### src/rtl/panda_risc_v_div_pkg.sv
// rtl/panda_risc_v_div_pkg.sv - funct encodings, tag entry type and local-result constants for the divider issue block
package panda_risc_v_div_pkg;

  localparam logic [1:0] FUNCT_DIV  = 2'b00;
  localparam logic [1:0] FUNCT_DIVU = 2'b01;
  localparam logic [1:0] FUNCT_REM  = 2'b10;
  localparam logic [1:0] FUNCT_REMU = 2'b11;

  typedef struct packed {
    logic [4:0] rd;
    logic       kill;
  } div_tag_t;

  localparam logic [31:0] DIV_ZERO_QUOT = 32'hFFFF_FFFF;
  localparam logic [31:0] OVF_QUOT      = 32'h8000_0000;
  localparam logic [31:0] OVF_REM       = 32'h0000_0000;
  localparam logic [31:0] INT_MIN       = 32'h8000_0000;

  function automatic logic is_signed_op(input logic [1:0] funct);
    return (funct == FUNCT_DIV) || (funct == FUNCT_REM);
  endfunction

  function automatic logic [32:0] extend_op(input logic [31:0] v, input logic sgn);
    return {sgn & v[31], v};
  endfunction

endpackage

### src/rtl/panda_risc_v_div_tag_fifo.sv
// rtl/panda_risc_v_div_tag_fifo.sv - in-flight destination tag FIFO with flush-all-kill
module panda_risc_v_div_tag_fifo
  import panda_risc_v_div_pkg::*;
#(
  parameter int DEPTH = 4
)(
  input  logic                     clk,
  input  logic                     resetn,
  input  logic                     push,
  input  logic [4:0]               push_rd,
  input  logic                     pop,
  input  logic                     flush,
  output div_tag_t                 head,
  output logic                     full,
  output logic                     empty,
  output logic [$clog2(DEPTH):0]   count
);

  localparam int AW = $clog2(DEPTH);
  localparam int CW = AW + 1;

  div_tag_t      mem [DEPTH];
  logic [AW-1:0] wptr;
  logic [AW-1:0] rptr;

  always_ff @(posedge clk or negedge resetn) begin
    if (!resetn) begin
      wptr  <= '0;
      rptr  <= '0;
      count <= '0;
    end else begin
      if (push) wptr <= wptr + AW'(1);
      if (pop)  rptr <= rptr + AW'(1);
      count <= count + CW'(push) - CW'(pop);
    end
  end

  // an entry pushed during a flush is written already killed
  always_ff @(posedge clk) begin
    for (int i = 0; i < DEPTH; i++) begin
      if (flush) mem[i].kill <= 1'b1;
    end
    if (push) mem[wptr] <= '{rd: push_rd, kill: flush};
  end

  assign head  = mem[rptr];
  assign empty = (count == '0);
  assign full  = (count == CW'(DEPTH));

endmodule

### src/rtl/panda_risc_v_div_issue.sv
// rtl/panda_risc_v_div_issue.sv - RV32M divider issue/writeback controller with in-order tag tracking
// PANDA_DIV_LOCAL_EXCEPT_EN: resolve divide-by-zero and signed overflow locally, never issuing them.
module panda_risc_v_div_issue
  import panda_risc_v_div_pkg::*;
#(
  parameter int MAX_OUTSTANDING  = 4,
  parameter int simulation_delay = 1
)(
  input  logic        clk,
  input  logic        resetn,
  input  logic [31:0] s_req_op_a,
  input  logic [31:0] s_req_op_b,
  input  logic [1:0]  s_req_funct,
  input  logic [4:0]  s_req_rd,
  input  logic        s_req_valid,
  output logic        s_req_ready,
  output logic [32:0] m_div_req_op_a,
  output logic [32:0] m_div_req_op_b,
  output logic        m_div_req_rem_sel,
  output logic        m_div_req_valid,
  input  logic        m_div_req_ready,
  input  logic [31:0] s_div_res_data,
  input  logic        s_div_res_valid,
  output logic        s_div_res_ready,
  output logic [31:0] m_wb_data,
  output logic [4:0]  m_wb_rd,
  output logic        m_wb_valid,
  input  logic        m_wb_ready,
  input  logic        flush,
  output logic        busy
);

  localparam int CW = $clog2(MAX_OUTSTANDING) + 1;
  localparam logic [CW:0] LIMIT = (CW+1)'(MAX_OUTSTANDING);

  logic          issue_valid;
  logic [32:0]   issue_op_a;
  logic [32:0]   issue_op_b;
  logic          issue_rem_sel;
  logic [4:0]    issue_rd;
  logic          wb_valid;
  logic [31:0]   wb_data;
  logic [4:0]    wb_rd;

  div_tag_t      head;
  logic          fifo_full;
  logic          fifo_empty;
  logic [CW-1:0] fifo_count;

  logic          req_signed;
  logic          push;
  logic          pop;
  logic          head_kill;
  logic          res_load;
  logic          req_fire;
  logic          issue_load;
  logic          exc_load;
  logic          ready_norm;
  logic          local_exc;
  logic [31:0]   local_res;
  logic [CW:0]   in_flight;

  assign req_signed      = is_signed_op(s_req_funct);
  assign push            = issue_valid & m_div_req_ready;
  assign head_kill       = ~fifo_empty & head.kill;
  assign s_div_res_ready = head_kill | ~wb_valid | m_wb_ready;
  assign pop             = s_div_res_valid & s_div_res_ready & ~fifo_empty;
  assign res_load        = pop & ~head.kill & ~flush;

  // ops that will be outstanding once the issue register drains, net of a same-cycle pop
  assign in_flight  = {1'b0, fifo_count} + (CW+1)'(issue_valid) - (CW+1)'(pop);
  assign ready_norm = ~flush & (~issue_valid | m_div_req_ready) & (in_flight < LIMIT);

`ifdef PANDA_DIV_LOCAL_EXCEPT_EN
  logic div_zero;
  logic overflow;
  logic ready_exc;

  assign div_zero    = (s_req_op_b == '0);
  assign overflow    = req_signed & (s_req_op_a == INT_MIN) & (s_req_op_b == '1);
  assign local_exc   = div_zero | overflow;
  assign local_res   = div_zero ? (s_req_funct[1] ? s_req_op_a : DIV_ZERO_QUOT)
                                : (s_req_funct[1] ? OVF_REM : OVF_QUOT);
  // a local result may only overtake nothing, so the pipe must be empty
  assign ready_exc   = ~flush & ~issue_valid & fifo_empty & (~wb_valid | m_wb_ready);
  assign s_req_ready = local_exc ? ready_exc : ready_norm;
`else
  assign local_exc   = 1'b0;
  assign local_res   = '0;
  assign s_req_ready = ready_norm;
`endif

  assign req_fire   = s_req_valid & s_req_ready;
  assign issue_load = req_fire & ~local_exc;
  assign exc_load   = req_fire & local_exc;

  always_ff @(posedge clk or negedge resetn) begin
    if (!resetn) begin
      issue_valid <= 1'b0;
      wb_valid    <= 1'b0;
    end else begin
      if (flush)           issue_valid <= 1'b0;
      else if (issue_load) issue_valid <= 1'b1;
      else if (push)       issue_valid <= 1'b0;

      if (flush)                     wb_valid <= 1'b0;
      else if (res_load || exc_load) wb_valid <= 1'b1;
      else if (m_wb_ready)           wb_valid <= 1'b0;
    end
  end

  always_ff @(posedge clk) begin
    if (issue_load) begin
      issue_op_a    <= extend_op(s_req_op_a, req_signed);
      issue_op_b    <= extend_op(s_req_op_b, req_signed);
      issue_rem_sel <= s_req_funct[1];
      issue_rd      <= s_req_rd;
    end
    if (res_load) begin
      wb_data <= s_div_res_data;
      wb_rd   <= head.rd;
    end else if (exc_load) begin
      wb_data <= local_res;
      wb_rd   <= s_req_rd;
    end
  end

  panda_risc_v_div_tag_fifo #(
    .DEPTH(MAX_OUTSTANDING)
  ) u_tag_fifo (
    .clk    (clk),
    .resetn (resetn),
    .push   (push),
    .push_rd(issue_rd),
    .pop    (pop),
    .flush  (flush),
    .head   (head),
    .full   (fifo_full),
    .empty  (fifo_empty),
    .count  (fifo_count)
  );

  assign m_div_req_op_a    = issue_op_a;
  assign m_div_req_op_b    = issue_op_b;
  assign m_div_req_rem_sel = issue_rem_sel;
  assign m_div_req_valid   = issue_valid;
  assign m_wb_data         = wb_data;
  assign m_wb_rd           = wb_rd;
  assign m_wb_valid        = wb_valid;
  assign busy              = issue_valid | ~fifo_empty | wb_valid;

  always @(posedge clk) begin
    if (resetn) begin
      assert (!(s_div_res_valid && fifo_empty))
        else $error("divider result returned with no tag in flight (sim delay %0d)", simulation_delay);
      assert (!(push && fifo_full && !pop))
        else $error("tag fifo overflow");
    end
  end

endmodule

### config.mk
export PLATFORM = ihp-sg13g2
export DESIGN_NAME = panda_risc_v_div_issue
export DESIGN_NICKNAME = d
export VERILOG_FILES = /design/src/rtl/panda_risc_v_div_pkg.sv /design/src/rtl/panda_risc_v_div_tag_fifo.sv /design/src/rtl/panda_risc_v_div_issue.sv
export SDC_FILE = /design/constraint.sdc
export NUM_CORES = 1
export LEC_CHECK = 0
export ABC_CLOCK_PERIOD_IN_PS = 1800
export BUFFER_PORTS_ARGS = -buffer_cell sg13g2_buf_2
export CORE_ASPECT_RATIO = 0.9
export CORE_MARGIN = 24
export CORE_UTILIZATION = 50
export CTS_CLUSTER_SIZE = 8
export DETAILED_ROUTE_END_ITERATION = 10
export PLACE_DENSITY = 0.81
export SLEW_MARGIN = 20
export SYNTH_ARGS = -nofsm -noshare
export SYNTH_HDL_FRONTEND = slang
export SYNTH_SLANG_ARGS = --single-unit
### constraint.sdc
create_clock -name clk -period 1.8 [get_ports clk]
set_input_delay 0.36 -clock clk [delete_from_list [all_inputs] [get_ports clk]]
set_output_delay 0.36 -clock clk [all_outputs]
set_load 0.01 [all_outputs]
-- Word level (Yosys, flattened, before mapping)
Memory sizes are Yosys's and may differ from the RTL's.
Cells that the tools add are included.
- add/sub/neg operators: 6
- magnitude comparators: 1
- equal/unequal tests: 1
- mux-type cells: 12
- bitwise gates (word level): 21
- reductions and logical operators: 5
- operator list (kind ; number):
    2-to-1 mux 32 bit ; 1
    AND 1 bit ; 11
    2-to-1 mux 1 bit ; 10
    nonzero test 3 bit ; 2
    2-to-1 mux 5 bit ; 1
    inverter 1 bit ; 5
    OR 1 bit ; 5
    adder 2 x 1 -> 2 bit, second input constant ; 2
    adder 3 x 1 -> 4 bit ; 1
    < comparator 4 x 3 -> 1 bit, second input constant ; 1
    subtractor 4 x 1 -> 4 bit ; 1
    adder 3 x 1 -> 3 bit ; 1
    zero test 3 bit ; 1
    subtractor 3 x 1 -> 3 bit ; 1
    equality test 2 bit, second input constant ; 1
    zero test 2 bit ; 1
    logical OR 1 bit ; 1
- flip-flop bits (word level): 118
- memory bits (writable): 24
- output and inout bits: 109
- word-level logic and storage cells: 58
- memories kept: 1
- memory list (name ; depth ; bits a word ; rd ports ; clocked after memory_dff ; wr ports ; RTL line ; RTL):
    u_tag_fifo.mem ; 4 ; 6 ; 1 ; 0 ; 5 ; panda_risc_v_div_tag_fifo.sv:22 ; div_tag_t mem [DEPTH];

-- Longest topological paths before layout
Gate-level depths: netlist of the first run.
- word-level depth: 13
- gate-level depth with buffers: 10
- mapped depth without buffers: 6

-- Modules after synthesis
A second synthesis of the first run with hierarchy kept.
- cells, all modules: 364
- area, all modules: 10675.9 um^2
- modules (own cells, without submodules) (module ; times used ; cells each ; area each (um^2)):
    panda_risc_v_div_issue ; 1 ; 270 ; 8153.9
    panda_risc_v_div_tag_fifo ; 1 ; 94 ; 2522.0

-- Least setup slack after synthesis of the first run
No wires, ideal clock.
- path type: input-to-reg
- start point: in m_wb_ready
- end point: reg issue_rd[3]
- setup time: 0.122 ns
- arrival: 1.340 ns
- data required time: 1.678 ns
- path slack: 0.338 ns
- stages on the path: 8
- path buffers: 2
- cell sequence: nand2b_1 nor3_2 nor3_2 mux2_1 nand4_1 buf_4 buf_8 mux2_1
- word-level cells in the longest chain between the ends: 7
- ends and longest elaborated chain (element ; RTL line ; RTL):
    from (decl) ; panda_risc_v_div_issue.sv:28 ; input logic m_wb_ready,
    OR 1 bit ; panda_risc_v_div_issue.sv:66 ; assign s_div_res_ready = head_kill | ~wb_valid | m_wb_ready;
    AND 1 bit (2 in a row) ; panda_risc_v_div_issue.sv:67 ; assign pop = s_div_res_valid & s_div_res_ready & ~fifo_empty;
    subtractor 4 x 1 -> 4 bit ; panda_risc_v_div_issue.sv:71 ; assign in_flight = {1'b0, fifo_count} + (CW+1)'(issue_valid) - (CW+1)'(pop);
    < comparator 4 x 3 -> 1 bit ; panda_risc_v_div_issue.sv:72 ; assign ready_norm = ~flush & (~issue_valid | m_div_req_ready) & (in_flight < LIMIT);
    AND 1 bit ; panda_risc_v_div_issue.sv:72 ;
    AND 1 bit ; panda_risc_v_div_issue.sv:93 ; assign req_fire = s_req_valid & s_req_ready;
    to (signal assigned) ; panda_risc_v_div_issue.sv:117 ; issue_rd <= s_req_rd;
    to (decl) ; panda_risc_v_div_issue.sv:40 ; logic [4:0] issue_rd;
Every way passes these cells.
A chain may end at the register's enable or synchronous reset.

-- Final worst setup path of the first run
- start point: reg u_tag_fifo.rptr[1]
- end point: out s_req_ready
- word-level cells in the longest chain between the ends: 9
- ends and longest elaborated chain (element ; RTL line ; RTL):
    from (decl) ; panda_risc_v_div_tag_fifo.sv:24 ; logic [AW-1:0] rptr;
    from (signal assigned) ; panda_risc_v_div_tag_fifo.sv:33 ; if (pop) rptr <= rptr + AW'(1);
    memory read (4 x 6 bit) ; n/a ;
    AND 1 bit ; panda_risc_v_div_issue.sv:65 ; assign head_kill = ~fifo_empty & head.kill;
    OR 1 bit (2 in a row) ; panda_risc_v_div_issue.sv:66 ;
    AND 1 bit (2 in a row) ; panda_risc_v_div_issue.sv:67 ;
    subtractor 4 x 1 -> 4 bit ; panda_risc_v_div_issue.sv:71 ;
    < comparator 4 x 3 -> 1 bit ; panda_risc_v_div_issue.sv:72 ;
    AND 1 bit ; panda_risc_v_div_issue.sv:72 ;
    to (decl) ; panda_risc_v_div_issue.sv:16 ; output logic s_req_ready,
Every way passes these cells.

==> results of run 1 <==
[metal layers]
metal | up-vias | routed length (um) | GRT usage
Metal1 | 2104 | - | -
Metal2 | 1674 | 11300 | 0.182
Metal3 | 38 | 11000 | 0.141
Metal4 | 0 | 200 | 0.000360
Metal5 | - | 0 | 0
[per-stage QoR]
stage               hold slack, ps  worst slack, ps
global placement               288              116
detailed placement             300             69.3
CTS                            151             45.6
finish                         171              123
global route                   138             35.7
floorplan                      275              338
[registers in the layout (all words and copies together) (netlist names)]
name and flops:
issue_rd 5, u_tag_fifo.mem 24, u_tag_fifo.rptr 2, u_tag_fifo.wptr 2, m_div_req_op_a 33, m_div_req_valid 1, m_wb_rd 5, u_tag_fifo.count 3
m_div_req_op_b 33, m_wb_valid 1, m_div_req_rem_sel 1, m_wb_data 32
[cells by family (layout without fill, tap and decap cells)]
kind of cell    Yosys count  after routing  share of synthesized area
buf+inv                  28            316                     0.0332
xor+xnor                  5              5                    0.00693
other cells               1            133                   0.000693
compound gates            9              9                    0.00883
mux                     138            138                      0.249
flops                   142            142                      0.664
simple gates             41             41                     0.0377
[critical path, stage by stage (launching register included)]
cell	delay [ps]
dfrbpq_2	220
mux2_1	190
nor3_1	120
nor3_2	70
mux2_1	150
and3_1	110
buf_2	90
[Yosys cell counts, types with 2 or more instances]
| library cell | n |
|---|---|
| or2_1 | 2 |
| xnor2_1 | 4 |
| mux2_1 | 132 |
| a21o_1 | 3 |
| and2_1 | 2 |
| nor2_1 | 3 |
| buf_4 | 3 |
| nand4_1 | 2 |
| inv_1 | 7 |
| nand3_1 | 6 |
| buf_2 | 3 |
| nor3_1 | 7 |
| mux4_1 | 5 |
| o21ai_1 | 5 |
| and3_1 | 2 |
| dfrbpq_1 | 142 |
| buf_1 | 7 |
| nand2b_1 | 7 |
| nor3_2 | 2 |
| nor2b_1 | 4 |
| nand2_1 | 2 |
| buf_8 | 8 |
[layout make-up]
cell class	instances	area (sq um)	area share
Clock buffer	49	1500	0.101
Timing Repair Buffer	246	2250	0.150
Inverter	7	38.1	0.00255
Clock inverter	14	76.2	0.00509
Multi-Input combinational cell	193	3170	0.212
Tie cell	133	965	0.0645
Sequential cell	142	6960	0.465
[worst min-delay path by stage]
| stage | start | to | slack (ps) | cells after the start |
|---|---|---|---|---|
| after floorplan | u_tag_fifo.mem[0][0] | u_tag_fifo.mem[0][0] | 280 | 2 |
| after global placement | u_tag_fifo.mem[2][0] | u_tag_fifo.mem[2][0] | 290 | 2 |
| after detailed placement | u_tag_fifo.mem[2][0] | u_tag_fifo.mem[2][0] | 300 | 2 |
| after CTS | resetn | m_div_req_valid | 150 | 1 |
| after global routing | resetn | m_div_req_valid | 140 | 1 |
| final | resetn | m_div_req_valid | 170 | 1 |
[power by group through the flow]
stage | sequential (mW) | combinational [mW] | clock (mW)
detailed placement | 5.83 | 1.64 | 0
floorplan | 5.83 | 0.863 | 0
global route | 5.88 | 1.78 | 3.97
finish | 5.80 | 1.65 | 3.77
CTS | 5.81 | 1.67 | 3.81
global placement | 5.78 | 1.61 | 0
==> metrics.txt, run 1 <==
Avg Inst Size Synth=28.8 sq um; Synth Register Bits=142; worst skew pair latency=360 ps; Initial Util=0.521; first-pass GRT wire length=32600 um; P_sw=2.13 mW; prevailing post-synth register cell=dfrbpq_1; die height=185 um; Crit Reg-Reg Endpoint=m_div_req_op_b[24]; total gr overflow=0; Final Hold Fails=0; CTS buffer count=49; Clock Pin Slew Worst Setup and Hold Paths=20 ps; # rows=35; combinational power share=0.147; placed wire-length estimate=17800 um; detailed-route via count=3816; Final Max Tran Viols=0; Hold Crit Class=in2async; CP Launch Type=register; FMAX=596 MHz; GRT Overall Usage=0.0797; register area share after synthesis=0.664; initial antenna violation count=0; final instance area=15000 sq um; routed wire length per instance=28.6 um; diode count=0; layout cell share with drive strength beyond 1=0.358; tap cells=0; Post-Syn Instances=364; fill count=794; commonest non-fill, non-tap cell in the layout=buf_2; Syn-to-layout area delta=42.8%; # clock sinks=142; fin nets=882; clock share of power=0.336; max-fanout violation count=1; crit path kind=reg2out; die width=201 um; top cell type's share of synthesized area=0.664; largest net degree at the start of global routing=17; fin cells=784; DRC viols=0; antenna viol nets, final=0; H-tree Lvls=5; Sw Share=0.190; violated checks=fanout limit; period utilisation layout=0.932; drt total wl=22500 um; leading area contributor after synthesis=dfrbpq_1; final clock skew=4.81 ps; most frequent cells in the layout=buf_2 (222), dfrbpq_1 (141), tiehi (133); drt pass-1 iters=4; Critical Path End Type=primary output; Core ar.=20100 sq um; max cap viols=0; number of post-CTS setup repair buffers=0; Worst R2R Start=u_tag_fifo.rptr[1]; Final Critical Period=1680 ps; P_int=9.08 mW; Post-Syn Area=10500 sq um; status=complete, but fails checks; Worst EP arrival=1320 ps; Leak Pwr=457 nW; start point of the critical path=u_tag_fifo.rptr[1]; clock buffer depth=3; Reg2Reg Depth=9; Core Util, Final=0.743; # placed instances=721; CP required=1440 ps; setup TNS=0 ps; # hold bufs at CTS=0; PD cells=750 nW/um^2; CTS resizes=0; Sequential Power Share=0.517; Pwr Total=11.2 mW; Ys Warns=1; DP Area=13400 sq um; vias in the first global route=4338; DR iter-0 viols=166; TritonCTS clock tree=built; RSZ-0062 raised after global routing=false; I/O pins=219; Cell variety after synth=28; top post-synthesis cells by area=dfrbpq_1 (66%), mux2_1 (23%), mux4_1 (1.8%); peak supply drop=11.9 mV; Worst-Margin Slew=361 ps; Setup crit end=s_req_ready; reg-to-reg setup timing slack=230 ps; number of port buffers=218; routability cong.=0.580; die area=37200 sq um; CP max FO=5; Vias/cell=4.87; setup violators final=0; Max-slew headroom=0.856; Root Buffer=buf_8
(Power assumes the default switching activity.)
==> inputs of run 2 (changes only) <==
--- a/config.mk
+++ b/config.mk
@@ -6,7 +6,7 @@
 export NUM_CORES = 1
 export LEC_CHECK = 0
 export ABC_CLOCK_PERIOD_IN_PS = 1800
-export BUFFER_PORTS_ARGS = -buffer_cell sg13g2_buf_2
+export BUFFER_PORTS_ARGS = -buffer_cell sg13g2_buf_4
 export CORE_ASPECT_RATIO = 0.9
 export CORE_MARGIN = 24
 export CORE_UTILIZATION = 50
==> metrics.txt, run 2 (synthesized netlist as in run 1, its figures left out) <==
routability cong.=0.583 (+0.57%); GRT Overall Usage=0.0829 (+0.00322); number of port buffers=218 (unchanged); start point of the critical path=u_tag_fifo.rptr[1]; detailed-route via count=3860 (+1.2%); die width=201 um (unchanged); CP Launch Type=register; drt pass-1 iters=4 (unchanged); PD cells=713 nW/um^2 (-4.9%); Syn-to-layout area delta=54.5%; Placement Setup Slack=-40.7 ps (-110 ps); drt total wl=22900 um (+2.2%); FMAX=605 MHz (+1.4%); Vias/cell=4.92 (+1.0%); number of post-CTS setup repair buffers=0 (unchanged); Core Util, Final=0.804 (+0.0610); initial antenna violation count=0 (unchanged); max-fanout violation count=1 (unchanged); Crit Reg-Reg Endpoint=m_div_req_op_a[2]; CTS buffer count=49 (unchanged); fin nets=883 (+0.11%); violated checks=fanout limit; Worst-Margin Slew=351 ps (-9.77 ps); Initial Util=0.521 (unchanged); period utilisation layout=0.919 (-0.0126); Final Max Tran Viols=0 (unchanged); final clock skew=3.66 ps (-1.15 ps); area of the multi-input gates=3170 sq um (+0.23%); CP max FO=3 (-2); I/O pins=219 (unchanged); commonest non-fill, non-tap cell in the layout=buf_4; fill count=690 (-13%); worst skew pair latency=360 ps (about the same); DP Area=14600 sq um (+9.1%); setup violators final=0 (unchanged); layout cell share with drive strength beyond 1=0.359 (+0.000817); antenna viol nets, final=0 (unchanged); Core ar.=20100 sq um (unchanged); setup TNS=0 ps (unchanged); Final Hold Fails=0 (unchanged); max cap viols=0 (unchanged); reg-to-reg setup timing slack=230 ps (about the same); Hold Crit Class=in2async; crit path kind=reg2out; Final Critical Period=1650 ps (-22.7 ps); Leak Pwr=418 nW (-8.6%); status=complete, but fails checks; TritonCTS clock tree=built; Root Buffer=buf_8; sequential cell area=6960 sq um (about the same); DR iter-0 viols=171 (+3.0%); total gr overflow=0 (unchanged); largest net degree at the start of global routing=17 (unchanged); clock buffer depth=3 (unchanged); first-pass GRT wire length=33600 um (+3.2%); Clock Pin Slew Worst Setup and Hold Paths=30 ps (about the same); # placed instances=722 (+0.14%); routed wire length per instance=29.2 um (+2.0%); Worst R2R Start=u_tag_fifo.rptr[1]; CP required=1440 ps (about the same); Critical Path End Type=primary output; diode count=0 (unchanged); H-tree Lvls=5 (unchanged); DRC viols=0 (unchanged); die height=185 um (unchanged); placed wire-length estimate=18300 um (+2.9%); worst setup margin=146 ps (+22.7 ps); # rows=35 (unchanged); # clock sinks=142 (unchanged); most frequent cells in the layout=buf_4 (219), dfrbpq_1 (142), tiehi (133); Setup crit end=s_req_ready; RSZ-0062 raised after global routing=false; Worst EP arrival=1290 ps (-30 ps); peak supply drop=12.7 mV (+6.8%); Max-slew headroom=0.860 (+0.00390); vias in the first global route=4429 (+2.1%); fin cells=785 (+0.13%); final instance area=16200 sq um (+8.2%); Reg2Reg Depth=9 (unchanged); die area=37200 sq um (unchanged); tap cells=0 (unchanged)
## run 2: repair_timing
action | 4_1_cts | 5_1_grt
endpoints found under the hold margin | 0 | 0
endpoints found under the setup margin | 0 | 9
resized for setup | 0 | 2
hold buffers | 0 | 0
## run 2: how the worst min path moves through the flow
stage	start	endpoint	slack, ps	depth (start not counted)
6_report	resetn	u_tag_fifo.wptr[0]	190	1
5_1_grt	s_div_res_data[16]	m_wb_data[16]	160	2
4_1_cts	s_div_res_data[16]	m_wb_data[16]	170	2
3_5_place_dp	u_tag_fifo.mem[2][0]	u_tag_fifo.mem[2][0]	290	2
3_3_place_gp	u_tag_fifo.mem[0][0]	u_tag_fifo.mem[0][0]	290	2
2_1_floorplan	u_tag_fifo.mem[0][0]	u_tag_fifo.mem[0][0]	280	2
## run 2: layout make-up
class | instances | area share
tie cells | 133 | 0.0596
inverters | 7 | 0.00235
clock inverters | 14 | 0.00471
clock buffers | 49 | 0.0929
multi-input cells | 193 | 0.196
flip-flops and latches | 142 | 0.430
repair buffers | 247 | 0.215
## run 2: power by group
group	switching, mW	internal [mW]
sequential	0.363	5.45
combinational	0.674	1.28
clock	1.13	2.65
total	2.16	9.38
## run 2: per-layer routing
metal   global-route usage  share of wire  vias up  wire (um)
Metal1                   -              -     2104          -
Metal2               0.187           0.49     1727      11300
Metal3               0.148           0.50       29      11500
Metal4                   0         0.0063        0        144
Metal5                   0              0        -          0
## run 2: per-stage QoR
step	total power, mW	hold WS, ps
floorplan	6.69	275
global placement	7.73	287
detailed placement	7.80	294
CTS	11.6	169
global route	12.0	158
finish	11.5	189
## run 2: critical path: stages (launching register included)
cell	delay, ps
dfrbpq_1	210
mux2_2	210
nor3_2	80
nor3_2	70
mux2_1	150
and3_1	120
buf_4	90
==> inputs of run 3 (changes only) <==
--- a/config.mk
+++ b/config.mk
@@ -12,7 +12,7 @@
 export CORE_UTILIZATION = 50
 export CTS_CLUSTER_SIZE = 8
 export DETAILED_ROUTE_END_ITERATION = 10
-export PLACE_DENSITY = 0.81
+export PLACE_DENSITY = 0.92
 export SLEW_MARGIN = 20
 export SYNTH_ARGS = -nofsm -noshare
 export SYNTH_HDL_FRONTEND = slang
==> metrics.txt, run 3 (synthesized netlist as in run 1, its figures left out) <==
first-pass GRT wire length=34600 um (+3.0%); die area=37200 sq um (unchanged); Final Hold Fails=0 (unchanged); setup TNS=0 ps (unchanged); Vias/cell=4.98 (+1.3%); drt total wl=23500 um (+2.5%); CP required=1440 ps (about the same); drt pass-1 iters=4 (unchanged); fill count=719 (+4.2%); RSZ-0062 raised after global routing=false; peak supply drop=4.98 mV (-61%); placed wire-length estimate=19000 um (+3.5%); max cap viols=0 (unchanged); # clock sinks=142 (unchanged); PD cells=716 nW/um^2 (+0.46%); DR iter-0 viols=127 (-26%); # hold bufs at CTS=0 (unchanged); fin cells=782 (-0.38%); Worst-Margin Slew=340 ps (-11.3 ps); Core ar.=20100 sq um (unchanged); Leak Pwr=419 nW (+0.39%); # placed instances=719 (-0.42%); violated checks=fanout limit; I/O pins=219 (unchanged); total gr overflow=0 (unchanged); fin nets=880 (-0.34%); Worst EP arrival=1330 ps (+40 ps); Max-slew headroom=0.864 (+0.00451); Syn-to-layout area delta=53.9%; number of post-CTS setup repair buffers=0 (unchanged); Reg2Reg Depth=8 (-1); TritonCTS clock tree=built; # rows=35 (unchanged); layout cell share with drive strength beyond 1=0.357 (-0.00246); H-tree Lvls=5 (unchanged); most frequent cells in the layout=buf_4 (221), dfrbpq_1 (142), tiehi (133); status=complete, but fails checks; CP max FO=3 (unchanged); diode count=0 (unchanged); largest net degree at the start of global routing=17 (unchanged); DRC viols=0 (unchanged); initial antenna violation count=0 (unchanged); antenna viol nets, final=0 (unchanged); CTS resizes=0 (unchanged); FMAX=590 MHz (-2.4%); Setup crit end=s_req_ready; clock buffer depth=3 (unchanged); CTS buffer count=49 (unchanged); Critical Path End Type=primary output; routability cong.=0.598 (+2.5%); Initial Util=0.521 (unchanged); crit path kind=reg2out; reg-to-reg setup timing slack=230 ps (about the same); Final Max Tran Viols=0 (unchanged); die width=201 um (unchanged); commonest non-fill, non-tap cell in the layout=buf_4; final clock skew=4.15 ps (+0.485 ps); sequential cell area=6960 sq um (unchanged); number of port buffers=218 (unchanged); CP Launch Type=register; GRT Overall Usage=0.0846 (+0.00174); die height=185 um (unchanged); area of the multi-input gates=3170 sq um (-0.23%); Crit Reg-Reg Endpoint=m_div_req_op_a[18]; max-fanout violation count=1 (unchanged); tap cells=0 (unchanged); setup violators final=0 (unchanged); Final Critical Period=1690 ps (+40.3 ps); start point of the critical path=u_tag_fifo.rptr[1]; detailed-route via count=3897 (+0.96%); worst skew pair latency=360 ps (about the same); Clock Pin Slew Worst Setup and Hold Paths=30 ps (about the same); Worst R2R Start=u_tag_fifo.rptr[1]; period utilisation layout=0.941 (+0.0224); vias in the first global route=4539 (+2.5%); routed wire length per instance=30.1 um (+2.9%); Hold Crit Class=in2async; Root Buffer=buf_8
[run 3: cell count changes in the layout (fill, tap and decap cells not counted)]
cell and change:
buf_8 -3, buf_4 +2, buf_1 -1, buf_2 -1, nor3_1 +1, nor3_2 -1
[run 3: power breakdown]
group	switching, mW	internal (mW)
combinational	0.675	1.28
clock	1.12	2.65
sequential	0.370	5.45
total	2.17	9.38
[run 3: through the flow]
| step | hold WS [ps] | area [sq um] | utilization | worst slack, ps | power (mW) |
|---|---|---|---|---|---|
| 2_1_floorplan | 275 | 11400 | - | 338 | 6.69 |
| 3_3_place_gp | 288 | 14500 | 0.722 | 92.2 | 7.73 |
| 3_5_place_dp | 304 | 14500 | 0.722 | 58.1 | 7.82 |
| 4_1_cts | 160 | 16100 | 0.801 | 86.3 | 11.6 |
| 5_1_grt | 151 | 16100 | 0.801 | 22.8 | 12.0 |
| 6_report | 171 | 16100 | 0.801 | 105 | 11.5 |
[run 3: area by class of cell]
class                           count  area share
Clock inverter                     14     0.00473
Timing Repair Buffer              244       0.212
Tie cell                          133      0.0599
Inverter                            7     0.00236
Sequential cell                   142       0.432
Multi-Input combinational cell    193       0.196
Clock buffer                       49      0.0933
[run 3: critical path, stage by stage, from the launching register on]
cell and delay, ps:
dfrbpq_1 220, mux2_1 200, nor3_1 120, nor3_2 80
mux2_1 150, and3_1 120, buf_4 90
[run 3: how the worst min path moves through the flow]
stage,start,end,slack (ps)
floorplan,u_tag_fifo.mem[0][0],u_tag_fifo.mem[0][0],280
global placement,u_tag_fifo.mem[2][0],u_tag_fifo.mem[2][0],290
detailed placement,u_tag_fifo.mem[2][0],u_tag_fifo.mem[2][0],300
CTS,resetn,m_div_req_valid,160
global route,resetn,m_div_req_valid,150
finish,resetn,m_div_req_valid,170
[run 3: metal layers]
| layer | global-route usage | wire, um |
|---|---|---|
| Metal3 | 0.143 | 11000 |
| Metal5 | 0 | 0 |
| Metal4 | 0.000240 | 137 |
| Metal2 | 0.202 | 12400 |
